[src/rtl/traffic_light_monitor.sv]
// ============================================================================
// traffic_light_monitor: safety/sequence checker for a 3-approach lamp bus.
// Optional stall check is built only when TLM_TIMEOUT_EN is defined.
// Revision: 1.0
// ============================================================================
`default_nettype none

module traffic_light_monitor #(
  parameter int MIN_GREEN  = 2,
  parameter int MIN_YELLOW = 1,
  parameter int MAX_DWELL  = 16,
  parameter int CNT_W      = 8
) (
  input  logic             CLK,
  input  logic             RESET,
  input  logic             ENABLE,
  input  logic             CLR,
  input  logic             GA, YA, RA, LA,
  input  logic             GB, YB, RB, LB,
  input  logic             GC, YC, RC, LC,
  input  logic             RL, GL,
  input  logic             RR, GR,
  output logic [1:0]       PHASE,
  output logic             FAULT,
  output logic [2:0]       FAULT_CODE,
  output logic [CNT_W-1:0] CYCLES
);

  localparam logic [1:0] c_IDLE    = 2'd0;
  localparam logic [1:0] c_ARM     = 2'd1;
  localparam logic [1:0] c_RUN     = 2'd2;
  localparam logic [1:0] c_FAULTED = 2'd3;

  localparam logic [1:0] c_NONE = 2'd0;
  localparam logic [1:0] c_GRN  = 2'd1;
  localparam logic [1:0] c_YEL  = 2'd2;
  localparam logic [1:0] c_RED  = 2'd3;

  localparam logic [CNT_W-1:0] c_min_green  = CNT_W'(MIN_GREEN);
  localparam logic [CNT_W-1:0] c_min_yellow = CNT_W'(MIN_YELLOW);
  localparam logic [CNT_W-1:0] c_cnt_max    = {CNT_W{1'b1}};
`ifdef TLM_TIMEOUT_EN
  localparam logic [CNT_W-1:0] c_max_dwell  = CNT_W'(MAX_DWELL);
`endif

  logic [1:0]       r_state;
  logic [1:0]       r_col   [3];
  logic [CNT_W-1:0] r_dwell [3];
  logic [1:0]       r_phase;
  logic             r_fault;
  logic [2:0]       r_code;
  logic [CNT_W-1:0] r_cycles;

  logic [2:0]       w_g, w_y, w_r, w_l, w_nonred;
  logic [1:0]       w_col       [3];
  logic [CNT_W-1:0] w_dwell_nxt [3];
  logic             w_illegal, w_conflict, w_badseq, w_short_g, w_short_y;
  logic             w_ped_conf, w_stall;
  logic [2:0]       w_code;
  logic [1:0]       w_phase_nxt;
  logic             w_a_enter_g;

  assign w_g      = {GC, GB, GA};
  assign w_y      = {YC, YB, YA};
  assign w_r      = {RC, RB, RA};
  assign w_l      = {LC, LB, LA};
  assign w_nonred = w_g | w_y | w_l;

  always_comb begin
    w_illegal = !(RL ^ GL) || !(RR ^ GR);
    w_badseq  = 1'b0;
    w_short_g = 1'b0;
    w_short_y = 1'b0;
    w_stall   = 1'b0;
    for (int i = 0; i < 3; i++) begin
      w_col[i] = w_g[i] ? c_GRN : w_y[i] ? c_YEL : w_r[i] ? c_RED : c_NONE;
      w_dwell_nxt[i] = (w_col[i] != r_col[i]) ? CNT_W'(1) :
                       (r_dwell[i] == c_cnt_max) ? r_dwell[i] : r_dwell[i] + 1'b1;
      if (!$onehot({w_g[i], w_y[i], w_r[i]}) || (w_l[i] && w_y[i]))
        w_illegal = 1'b1;
      if ((r_col[i] == c_GRN && w_col[i] == c_RED) ||
          (r_col[i] == c_RED && w_col[i] == c_YEL) ||
          (r_col[i] == c_YEL && w_col[i] == c_GRN))
        w_badseq = 1'b1;
      // Dwell checks use the count accumulated before this colour change.
      if (r_col[i] == c_GRN && w_col[i] == c_YEL && r_dwell[i] < c_min_green)
        w_short_g = 1'b1;
      if (r_col[i] == c_YEL && w_col[i] == c_RED && r_dwell[i] < c_min_yellow)
        w_short_y = 1'b1;
`ifdef TLM_TIMEOUT_EN
      if (w_dwell_nxt[i] >= c_max_dwell)
        w_stall = 1'b1;
`endif
    end
  end

  assign w_conflict  = !$onehot0(w_nonred);
  assign w_ped_conf  = (GL || GR) && (|w_nonred);
  assign w_a_enter_g = (r_col[0] == c_RED) && (w_col[0] == c_GRN);

  always_comb begin
    w_code = 3'd0;
    if      (w_illegal)  w_code = 3'd1;
    else if (w_conflict) w_code = 3'd2;
    else if (w_badseq)   w_code = 3'd3;
    else if (w_short_g)  w_code = 3'd4;
    else if (w_short_y)  w_code = 3'd5;
    else if (w_ped_conf) w_code = 3'd6;
    else if (w_stall)    w_code = 3'd7;
  end

  always_comb begin
    case (w_nonred)
      3'b000:  w_phase_nxt = 2'd0;
      3'b001:  w_phase_nxt = 2'd1;
      3'b010:  w_phase_nxt = 2'd2;
      3'b100:  w_phase_nxt = 2'd3;
      default: w_phase_nxt = r_phase;
    endcase
  end

  always_ff @(posedge CLK or negedge RESET) begin
    if (!RESET) begin
      r_state  <= c_IDLE;
      r_phase  <= 2'd0;
      r_fault  <= 1'b0;
      r_code   <= 3'd0;
      r_cycles <= '0;
      for (int i = 0; i < 3; i++) begin
        r_col[i]   <= c_NONE;
        r_dwell[i] <= '0;
      end
    end else if (CLR) begin
      r_state <= c_IDLE;
      r_fault <= 1'b0;
      r_code  <= 3'd0;
      for (int i = 0; i < 3; i++)
        r_dwell[i] <= '0;
    end else if (ENABLE) begin
      // Lamp tracking runs in every state so ARM starts from a valid history.
      for (int i = 0; i < 3; i++) begin
        r_col[i]   <= w_col[i];
        r_dwell[i] <= w_dwell_nxt[i];
      end
      r_phase <= w_phase_nxt;
      if (w_a_enter_g && r_cycles != c_cnt_max)
        r_cycles <= r_cycles + 1'b1;
      case (r_state)
        c_IDLE: r_state <= c_ARM;
        c_ARM:  r_state <= c_RUN;
        c_RUN: begin
          if (w_code != 3'd0) begin
            r_state <= c_FAULTED;
            r_fault <= 1'b1;
            r_code  <= w_code;
          end
        end
        default: r_state <= c_FAULTED;
      endcase
    end
  end

  assign PHASE      = r_phase;
  assign FAULT      = r_fault;
  assign FAULT_CODE = r_code;
  assign CYCLES     = r_cycles;

endmodule

`default_nettype wire

[config.mk]
export PLATFORM = asap7
export DESIGN_NAME = traffic_light_monitor
export DESIGN_NICKNAME = d
export VERILOG_FILES = /design/src/rtl/traffic_light_monitor.sv
export SDC_FILE = /design/constraint.sdc
export NUM_CORES = 1
export LEC_CHECK = 0
export ABC_AREA = 1
export BUFFER_PORTS_ARGS = -buffer_cell BUFx2_ASAP7_75t_R
export CAP_MARGIN = 5
export CORE_MARGIN = 1.2
export CORE_UTILIZATION = 40
export CORNER = BC
export CTS_BUF_LIST = BUFx4_ASAP7_75t_R BUFx8_ASAP7_75t_R
export CTS_CLUSTER_SIZE = 30
export DETAILED_ROUTE_END_ITERATION = 16
export HOLD_SLACK_MARGIN = 12.0
export PLACE_DENSITY = 0.57
export SYNTH_ARGS = -nofsm -noshare
export SYNTH_HDL_FRONTEND = slang
export SYNTH_SLANG_ARGS = --single-unit
[constraint.sdc]
# times in ps, capacitances in fF
create_clock -name CLK -period 270 [get_ports CLK]
set_clock_uncertainty 5 [all_clocks]
set_input_delay 81 -clock CLK [delete_from_list [all_inputs] [get_ports CLK]]
set_output_delay 81 -clock CLK [all_outputs]
set_load 2 [all_outputs]
==> results of run 1 <==
-- stage by stage --
stage                     hold slack (ps)   util
after floorplan                      32.0      -
after global placement               33.3  0.478
after detailed placement             34.4  0.478
after CTS                            34.5  0.484
after global routing                 35.3  0.484
final                                34.1  0.484
-- sequential cells by signal (all words and copies together) (netlist names) --
name	count
r_dwell	24
CYCLES	8
r_col	6
FAULT_CODE	3
PHASE	2
r_state	2
FAULT	1
-- Yosys cell counts, drive strengths merged --
master / number / area (µm²)
AND2: 18 / 1.57
AND3: 11 / 0.962
AO21: 33 / 2.97
AO32: 1 / 0.117
AOI21: 14 / 1.63
AOI22: 3 / 0.437
BUF: 11 / 1.18
DFFASRHQN: 46 / 17.4
INV: 72 / 3.37
NAND2: 71 / 6.44
NAND3: 12 / 1.92
NOR2: 88 / 8.11
NOR3: 10 / 1.60
OA21: 8 / 0.816
OA22: 1 / 0.146
OAI21: 15 / 1.75
OAI22: 2 / 0.292
OR2: 1 / 0.0875
OR4: 2 / 0.204
TIEHI: 1 / 0.0437
XNOR2: 2 / 0.321
XOR2: 18 / 2.89
-- layer usage --
metal / vias up / track usage / routed length [µm] / share of wire
M1: 1523 / - / - / -
M2: 2009 / 0.155 / 433 / 0.44
M3: 100 / 0.122 / 453 / 0.46
M4: 13 / 0.0248 / 70 / 0.072
M5: 0 / 0.0160 / 18 / 0.018
M6: 0 / 0 / 0 / 0
M7: - / 0 / 0 / 0
-- worst paths after layout --
kind	from	cells past startpoint	end
max reg2reg	r_dwell[8]$_DFFE_PN0P_	11	r_dwell[14]$_DFFE_PN0P_
min	FAULT_CODE[0]$_DFFE_PN0P_	1	FAULT_CODE[0]$_DFFE_PN0P_
max in group asynchronous	RESET	1	r_dwell[4]$_DFFE_PN0P_
min in group asynchronous	RESET	1	r_dwell[21]$_DFFE_PN0P_
max	r_dwell[8]$_DFFE_PN0P_	11	r_dwell[14]$_DFFE_PN0P_
min reg2reg	FAULT_CODE[0]$_DFFE_PN0P_	1	FAULT_CODE[0]$_DFFE_PN0P_
-- power by group --
part | internal, mW | switching, mW
clock network | 0.0711 | 0.0856
registers | 0.202 | 0.0253
logic | 0.113 | 0.144
-- layout make-up --
class / instances / area (µm²)
Clock buffer: 7 / 0.787
Clock inverter: 1 / 0.0583
Fill cell: 722 / 67.9
Inverter: 72 / 3.37
Multi-Input combinational cell: 310 / 32.3
Sequential cell: 46 / 17.4
Tap cell: 84 / 2.45
Tie cell: 46 / 2.01
Timing Repair Buffer: 65 / 5.38
-- kinds of logic after synthesis --
| group | after synthesis | synth area share |
|---|---|---|
| compound gates | 77 | 0.150 |
| xor+xnor | 20 | 0.0591 |
| buf+inv | 83 | 0.0838 |
| flops | 46 | 0.321 |
| other cells | 1 | 0.000805 |
| simple gates | 213 | 0.385 |
==> flow_summary.yaml, run 1 <==
status:
  outcome: "completed"
clock_network:
  cts-root-buf: "BUFx4"
  cts_buffer_depth: 2
  cts_inserted_buffers: 5
  cts_tree: "done"
  ctsResizeCount: 0
  cts_num_sinks: 46
  cts_hold_buf: 0
  cts.clk_slew.worst_paths_ps: 19
  postCtsSetupRepairBufs: 0
  htree_levels: 2
  clk_latency_ps: 44
place:
  dp.cells: 623
  place_ws_ps: -1.49
  place.gp.congestion: 0.561
  placed_area_um2: 62.9
  port_buffers: 33
  dp_hpwl_um: 792
final_layout:
  layoutNonFillerInstCount: 631
  drive_gt1_frac: 0.271
  fin_nets: 566
  insertedDiodeCount: 0
  stdcell_area_um2: 63.8
  area_growth_pct: 17.4
  final_common_cell: "NOR2x1"
  final_cell_mix: "NOR2x1, NAND2x1, INVx1"
timing:
  period_share: 0.922
  finalSetupViolCount: 0
  slew_headroom: 0.515
  tightest_slew_ps: 155
  setup_tns_ps: 0
  drv_slew: 0
  rsz0062_at_grt: "false"
  max_freq_mhz: 4020
  fin_crit_ps: 249
  hold_viol: 0
  setup_ws_ps: 20.9
yosys:
  synth_area_per_cell_um2: 0.123
  synthesis.area_um2: 54.3
  yosysWarnings: 1
  yosysSeqAreaShare: 0.321
  synthCells: 440
  synth-seq-cells: 46
  synth.distinct_cells: 31
critical_path:
  regToRegSetupSlack_ps: 21
  cp_slowest_stage_delay_ps: 56
  crit_chain: "NOR2x1 -> AND2x2 -> NAND2x1 -> NOR2x1 -> NAND2x1 -> NOR2x1 -> AND3x1 -> NOR2x1 -> BUFx3 -> NAND2x1 -> AOI22x1"
  crit_top_cell: "NOR2x1"
  startpoint_type: "flop"
  worstPathArrival_ps: 276
  critPathSlowestCell: "DFFASRHQNx1"
  crit_type: "flop to flop"
  critPathTopFamily: "simple AND/OR/NAND/NOR gates"
  critPathRequiredTime_ps: 297
  cp-end-kind: "flop"
  critPathMaxFanout: 6
  path_buf_inv: 1
drt:
  vias: 3645
  wirelength_um: 976
  drtIter0Drc: 60
  drc_errors: 0
  ant_nets: 0
  via_per_inst: 5.78
  routedWlPerCell_um: 1.55
  first_pass_iters: 3
floorplanning:
  io_pins: 34
  core_area_um2: 132
  die_x_um: 14.1
  rows: 42
  dieArea_um2: 197
  die_h_um: 14.1
  start_util: 0.413
global_routing:
  grt_pass1_wl_um: 1640
  gr-total-overflow: 0
  grt_use_total: 0.0647
  grt_pass1_vias: 3527
  grt_max_degree: 47
flow_run:
  drv_cap: 0
power_and_ir_drop:
  leakagePower_nw: 34.1
  ir_drop_uv: 3520
  p_per_area_nw_per_um2: 10100
  power.total_uw: 641
worst_hold_path:
  hp-class: "flop to flop"
No activity file was read; power rests on OpenSTA's default activity.
==> run 2: changes to the inputs <==
==> constraint.sdc (replaced) <==
# times in ps, capacitances in fF
create_clock -name CLK -period 270 [get_ports CLK]
set_clock_uncertainty 5 [all_clocks]
set_input_delay 27 -clock CLK [delete_from_list [all_inputs] [get_ports CLK]]
set_output_delay 27 -clock CLK [all_outputs]
set_load 2 [all_outputs]
==> flow_summary.yaml, run 2 (synthesized netlist as in run 1, its figures left out) <==
clock_network:
  cts_buffer_depth: 2
  cts.clk_slew.worst_paths_ps: 19
  ctsResizeCount: 0
  cts-root-buf: "BUFx4"
  htree_levels: 2
  clk_latency_ps: 44
  cts_num_sinks: 46
  postCtsSetupRepairBufs: 0
  cts_inserted_buffers: 5
  cts_tree: "done"
flow_run:
  drv_cap: 0
drt:
  via_per_inst: 5.77
  first_pass_iters: 3
  drtIter0Drc: 51
  wl_m4_um: 71
  vias: 3564
  ant_nets: 0
  wl_m2_um: 405
  routedWlPerCell_um: 1.50
  wirelength_um: 927
  topRoutingLayerUsed: "M5"
  wl_m3_um: 433
  drc_errors: 0
critical_path:
  critPathMaxFanout: 12
  regToRegSetupSlack_ps: 18
  cp-end-kind: "flop"
  rr_worst_depth: 11
  crit_end: "r_dwell[4]$_DFFE_PN0P_"
  worstPathArrival_ps: 279
  crit_type: "flop to flop"
  regToRegEndpoint: "r_dwell[4]$_DFFE_PN0P_"
  crit_start: "r_dwell[0]$_DFFE_PN0P_"
  r2r-start: "r_dwell[0]$_DFFE_PN0P_"
  startpoint_type: "flop"
  critPathRequiredTime_ps: 297
timing:
  hold_viol: 0
  fin_crit_ps: 252
  tightest_slew_ps: 162
  slew_headroom: 0.494
  max_freq_mhz: 3970
  setup_tns_ps: 0
  drv_slew: 0
  finalSetupViolCount: 0
  period_share: 0.933
  rsz0062_at_grt: "false"
worst_hold_path:
  hp-class: "primary input to flop"
place:
  dp_hpwl_um: 747
  dp.cells: 603
  place.gp.congestion: 0.563
  port_buffers: 33
final_layout:
  final_common_cell: "NOR2x1"
  largest_reg_flops: 24
  regMostFlops: "r_dwell"
  fin_util: 0.475
  area_growth_pct: 15.2
  multi_input_area_um2: 32.3
  regArea_um2: 17.4
  layoutNonFillerInstCount: 618
  insertedDiodeCount: 0
  n_fill_cell: 717
  final_cell_mix: "NOR2x1, NAND2x1, INVx1"
  drive_gt1_frac: 0.253
  fin_nets: 553
global_routing:
  grt_pass1_vias: 3342
  grt_pass1_wl_um: 1550
  grt_use_total: 0.0613
  gr-total-overflow: 0
  grt_max_degree: 47
floorplanning:
  die_h_um: 14.1
  start_util: 0.413
  die_x_um: 14.1
  dieArea_um2: 197
  rows: 42
  core_area_um2: 132
  io_pins: 34
power_and_ir_drop:
  leakagePower_nw: 32.8
  p_per_area_nw_per_um2: 10500
  ir_drop_uv: 3440
status:
  outcome: "completed"
run 2: critical path: stages, from the launching register on:
cell and delay (ps):
DFFASRHQNx1 57, NOR2x2 18, INVx4 9, NOR2x2 12, NAND2x2 15, NOR2x2 12, NAND2x2 16, NOR2x2 10
AO21x2 26, NAND2x2 26, NAND2x1 17, OAI22x1 14
run 2: where the power goes:
group	switching, mW	total [mW]	internal [mW]
clock	0.0836	0.178	0.0943
sequential	0.0221	0.224	0.202
combinational	0.145	0.252	0.107
total	0.251	0.654	0.403
run 2: what timing repair did:
action	CTS	global route
hold buffers	7	0
endpoints found under the hold margin	14	0
setup endpoints to repair	0	0
run 2: per-layer routing:
metal | vias to the layer above | GRT usage
M4 | 15 | 0.0248
M1 | 1497 | -
M7 | - | 0
M3 | 110 | 0.116
M5 | 0 | 0.0154
M2 | 1942 | 0.144
M6 | 0 | 0
run 2: per-stage QoR:
step	worst slack [ps]	total power [mW]	hold slack, ps	instance area [µm²]
after floorplan	33.4	0.433	5.10	56.3
after global placement	23.8	0.480	33.3	61.0
after detailed placement	20.2	0.481	34.0	61.0
after CTS	18.7	0.664	14.0	62.5
after global routing	9.61	0.682	14.9	62.5
final	18.2	0.654	15.5	62.5
run 2: area by class of cell:
| cell class | instances | share of cell area |
|---|---|---|
| clock buffers | 8 | 0.0166 |
| inverters | 72 | 0.0538 |
| multi-input cells | 310 | 0.516 |
| flip-flops and latches | 46 | 0.279 |
| well taps | 84 | 0.0392 |
| tie cells | 46 | 0.0322 |
| repair buffers | 52 | 0.0634 |
run 2: worst min path at each step:
stage	from	end	slack, ps	depth (start not counted)
3_3_place_gp	FAULT_CODE[0]$_DFFE_PN0P_	FAULT_CODE[0]$_DFFE_PN0P_	33	1
6_report	RC	r_col[0]$_DFFE_PN0P_	16	4
4_1_cts	RC	r_col[0]$_DFFE_PN0P_	14	4
2_1_floorplan	RESET	CYCLES[0]$_DFFE_PN0P_	5	0
5_1_grt	RC	r_col[0]$_DFFE_PN0P_	15	4
3_5_place_dp	FAULT_CODE[0]$_DFFE_PN0P_	FAULT_CODE[0]$_DFFE_PN0P_	34	1
==> run 3: changes to the inputs <==
--- a/config.mk
+++ b/config.mk
@@ -9,13 +9,13 @@
 export BUFFER_PORTS_ARGS = -buffer_cell BUFx2_ASAP7_75t_R
 export CAP_MARGIN = 5
 export CORE_MARGIN = 1.2
-export CORE_UTILIZATION = 40
+export CORE_UTILIZATION = 43
 export CORNER = BC
 export CTS_BUF_LIST = BUFx4_ASAP7_75t_R BUFx8_ASAP7_75t_R
 export CTS_CLUSTER_SIZE = 30
 export DETAILED_ROUTE_END_ITERATION = 16
 export HOLD_SLACK_MARGIN = 12.0
-export PLACE_DENSITY = 0.57
+export PLACE_DENSITY = 0.61
 export SYNTH_ARGS = -nofsm -noshare
 export SYNTH_HDL_FRONTEND = slang
 export SYNTH_SLANG_ARGS = --single-unit
==> flow_summary.yaml, run 3 (synthesized netlist as in run 1, its figures left out) <==
status:
  outcome: "completed"
place:
  place.gp.congestion: 0.537
  dp_hpwl_um: 783
  placed_area_um2: 61.3
  port_buffers: 33
critical_path:
  regToRegSetupSlack_ps: 20
  worstPathArrival_ps: 277
  crit_chain: "NOR2x2 -> INVx4 -> NOR2x2 -> NAND2x2 -> NOR2x2 -> NAND2x2 -> NOR2x2 -> AO21x2 -> NAND2x2 -> NAND2x1 -> OAI22x1"
  critPathRequiredTime_ps: 297
  cp_slowest_stage_delay_ps: 58
  critPathMaxFanout: 12
  regToRegEndpoint: "r_dwell[4]$_DFFE_PN0P_"
  cp-end-kind: "flop"
  crit_start: "r_dwell[0]$_DFFE_PN0P_"
  rr_worst_depth: 11
  crit_type: "flop to flop"
  crit_top_cell: "NOR2x2"
  r2r-start: "r_dwell[0]$_DFFE_PN0P_"
  critPathSlowestCell: "DFFASRHQNx1"
  startpoint_type: "flop"
clock_network:
  cts-root-buf: "BUFx4"
  cts_buffer_depth: 2
  postCtsSetupRepairBufs: 0
  clk_latency_ps: 45
  cts.clk_slew.worst_paths_ps: 22
  htree_levels: 2
  cts_inserted_buffers: 5
  ctsResizeCount: 0
  cts_hold_buf: 8
  cts_num_sinks: 46
  cts_tree: "done"
timing:
  tightest_slew_ps: 158
  hold_viol: 0
  slew_headroom: 0.506
  rsz0062_at_grt: "false"
  period_share: 0.925
  max_freq_mhz: 4010
  fin_crit_ps: 250
  finalSetupViolCount: 0
  setup_tns_ps: 0
  drv_slew: 0
worst_hold_path:
  hold_end: "r_col[0]$_DFFE_PN0P_"
  hp-class: "primary input to flop"
  min_path_cells: 4
  hp-start: "RC"
drt:
  drc_errors: 0
  wl_m2_um: 425
  ant_nets: 0
  drtIter0Drc: 52
  wl_m4_um: 68
  first_pass_iters: 4
  vias: 3666
  wl_m3_um: 466
  routedWlPerCell_um: 1.57
  wirelength_um: 973
  via_per_inst: 5.90
final_layout:
  fin_util: 0.506
  drive_gt1_frac: 0.260
  multi_input_area_um2: 32.3
  final_common_cell: "NOR2x1"
  regMostFlops: "r_dwell"
  n_fill_cell: 699
  fin_nets: 558
  area_growth_pct: 15.3
  largest_reg_flops: 24
  regArea_um2: 17.4
  insertedDiodeCount: 0
  stdcell_area_um2: 62.6
  final_cell_mix: "NOR2x1, NAND2x1, INVx1"
floorplanning:
  core_area_um2: 124
  dieArea_um2: 186
  die_x_um: 13.6
  die_h_um: 13.6
  start_util: 0.439
  rows: 41
  io_pins: 34
global_routing:
  gr-total-overflow: 0
  grt_pass1_vias: 3383
  grt_pass1_wl_um: 1600
  grt_max_degree: 47
  grt_use_total: 0.0678
power_and_ir_drop:
  leakagePower_nw: 32.9
  p_per_area_nw_per_um2: 10000
  ir_drop_uv: 6010
flow_run:
  drv_cap: 0
## run 3: worst max-delay path: cells and delay by family, from the launching register on
family                 cells  cell delay, ps
DFF                        1              58
buffers and inverters      1               9
and+or+nand+nor            8             122
AOI/OAI and AO/OA          2              40
## run 3: report_power, final
part,internal (mW),switching (mW)
Combinational,0.109,0.145
Sequential,0.202,0.0222
Clock,0.0511,0.0965
## run 3: through the flow
step | hold slack, ps | instances | setup WS [ps] | total power [mW]
3_5_place_dp | 33.6 | 605 | 23.6 | 0.483
4_1_cts | 13.4 | 621 | 20.4 | 0.631
6_report | 14.7 | 621 | 20.3 | 0.626
5_1_grt | 13.9 | 621 | 10.2 | 0.650
3_3_place_gp | 33.5 | 605 | 26.7 | 0.481
2_1_floorplan | 5.10 | 485 | 33.4 | 0.433
## run 3: area by class of cell
type / instances / area share
inverters: 72 / 0.0538
well taps: 82 / 0.0382
flip-flops and latches: 46 / 0.278
clock inverters: 3 / 0.00373
clock buffers: 5 / 0.00815
repair buffers: 57 / 0.0701
multi-input cells: 310 / 0.515
tie cells: 46 / 0.0321
## run 3: how the worst max path moves through the flow
stage / slack, ps / cells past startpoint / to
3_5_place_dp: 24 / 11 / r_dwell[4]$_DFFE_PN0P_
2_1_floorplan: 33 / 10 / r_dwell[20]$_DFFE_PN0P_
6_report: 20 / 11 / r_dwell[4]$_DFFE_PN0P_
4_1_cts: 20 / 11 / r_dwell[4]$_DFFE_PN0P_
3_3_place_gp: 27 / 11 / r_dwell[4]$_DFFE_PN0P_
5_1_grt: 10 / 11 / r_dwell[4]$_DFFE_PN0P_
## run 3: routing by layer
metal / up-vias / track usage / share of wire
M2: 2011 / 0.162 / 0.44
M1: 1507 / - / -
M3: 130 / 0.133 / 0.48
M7: - / 0 / 0
M5: 0 / 0.0126 / 0.013
M6: 0 / 0 / 0
M4: 18 / 0.0231 / 0.070
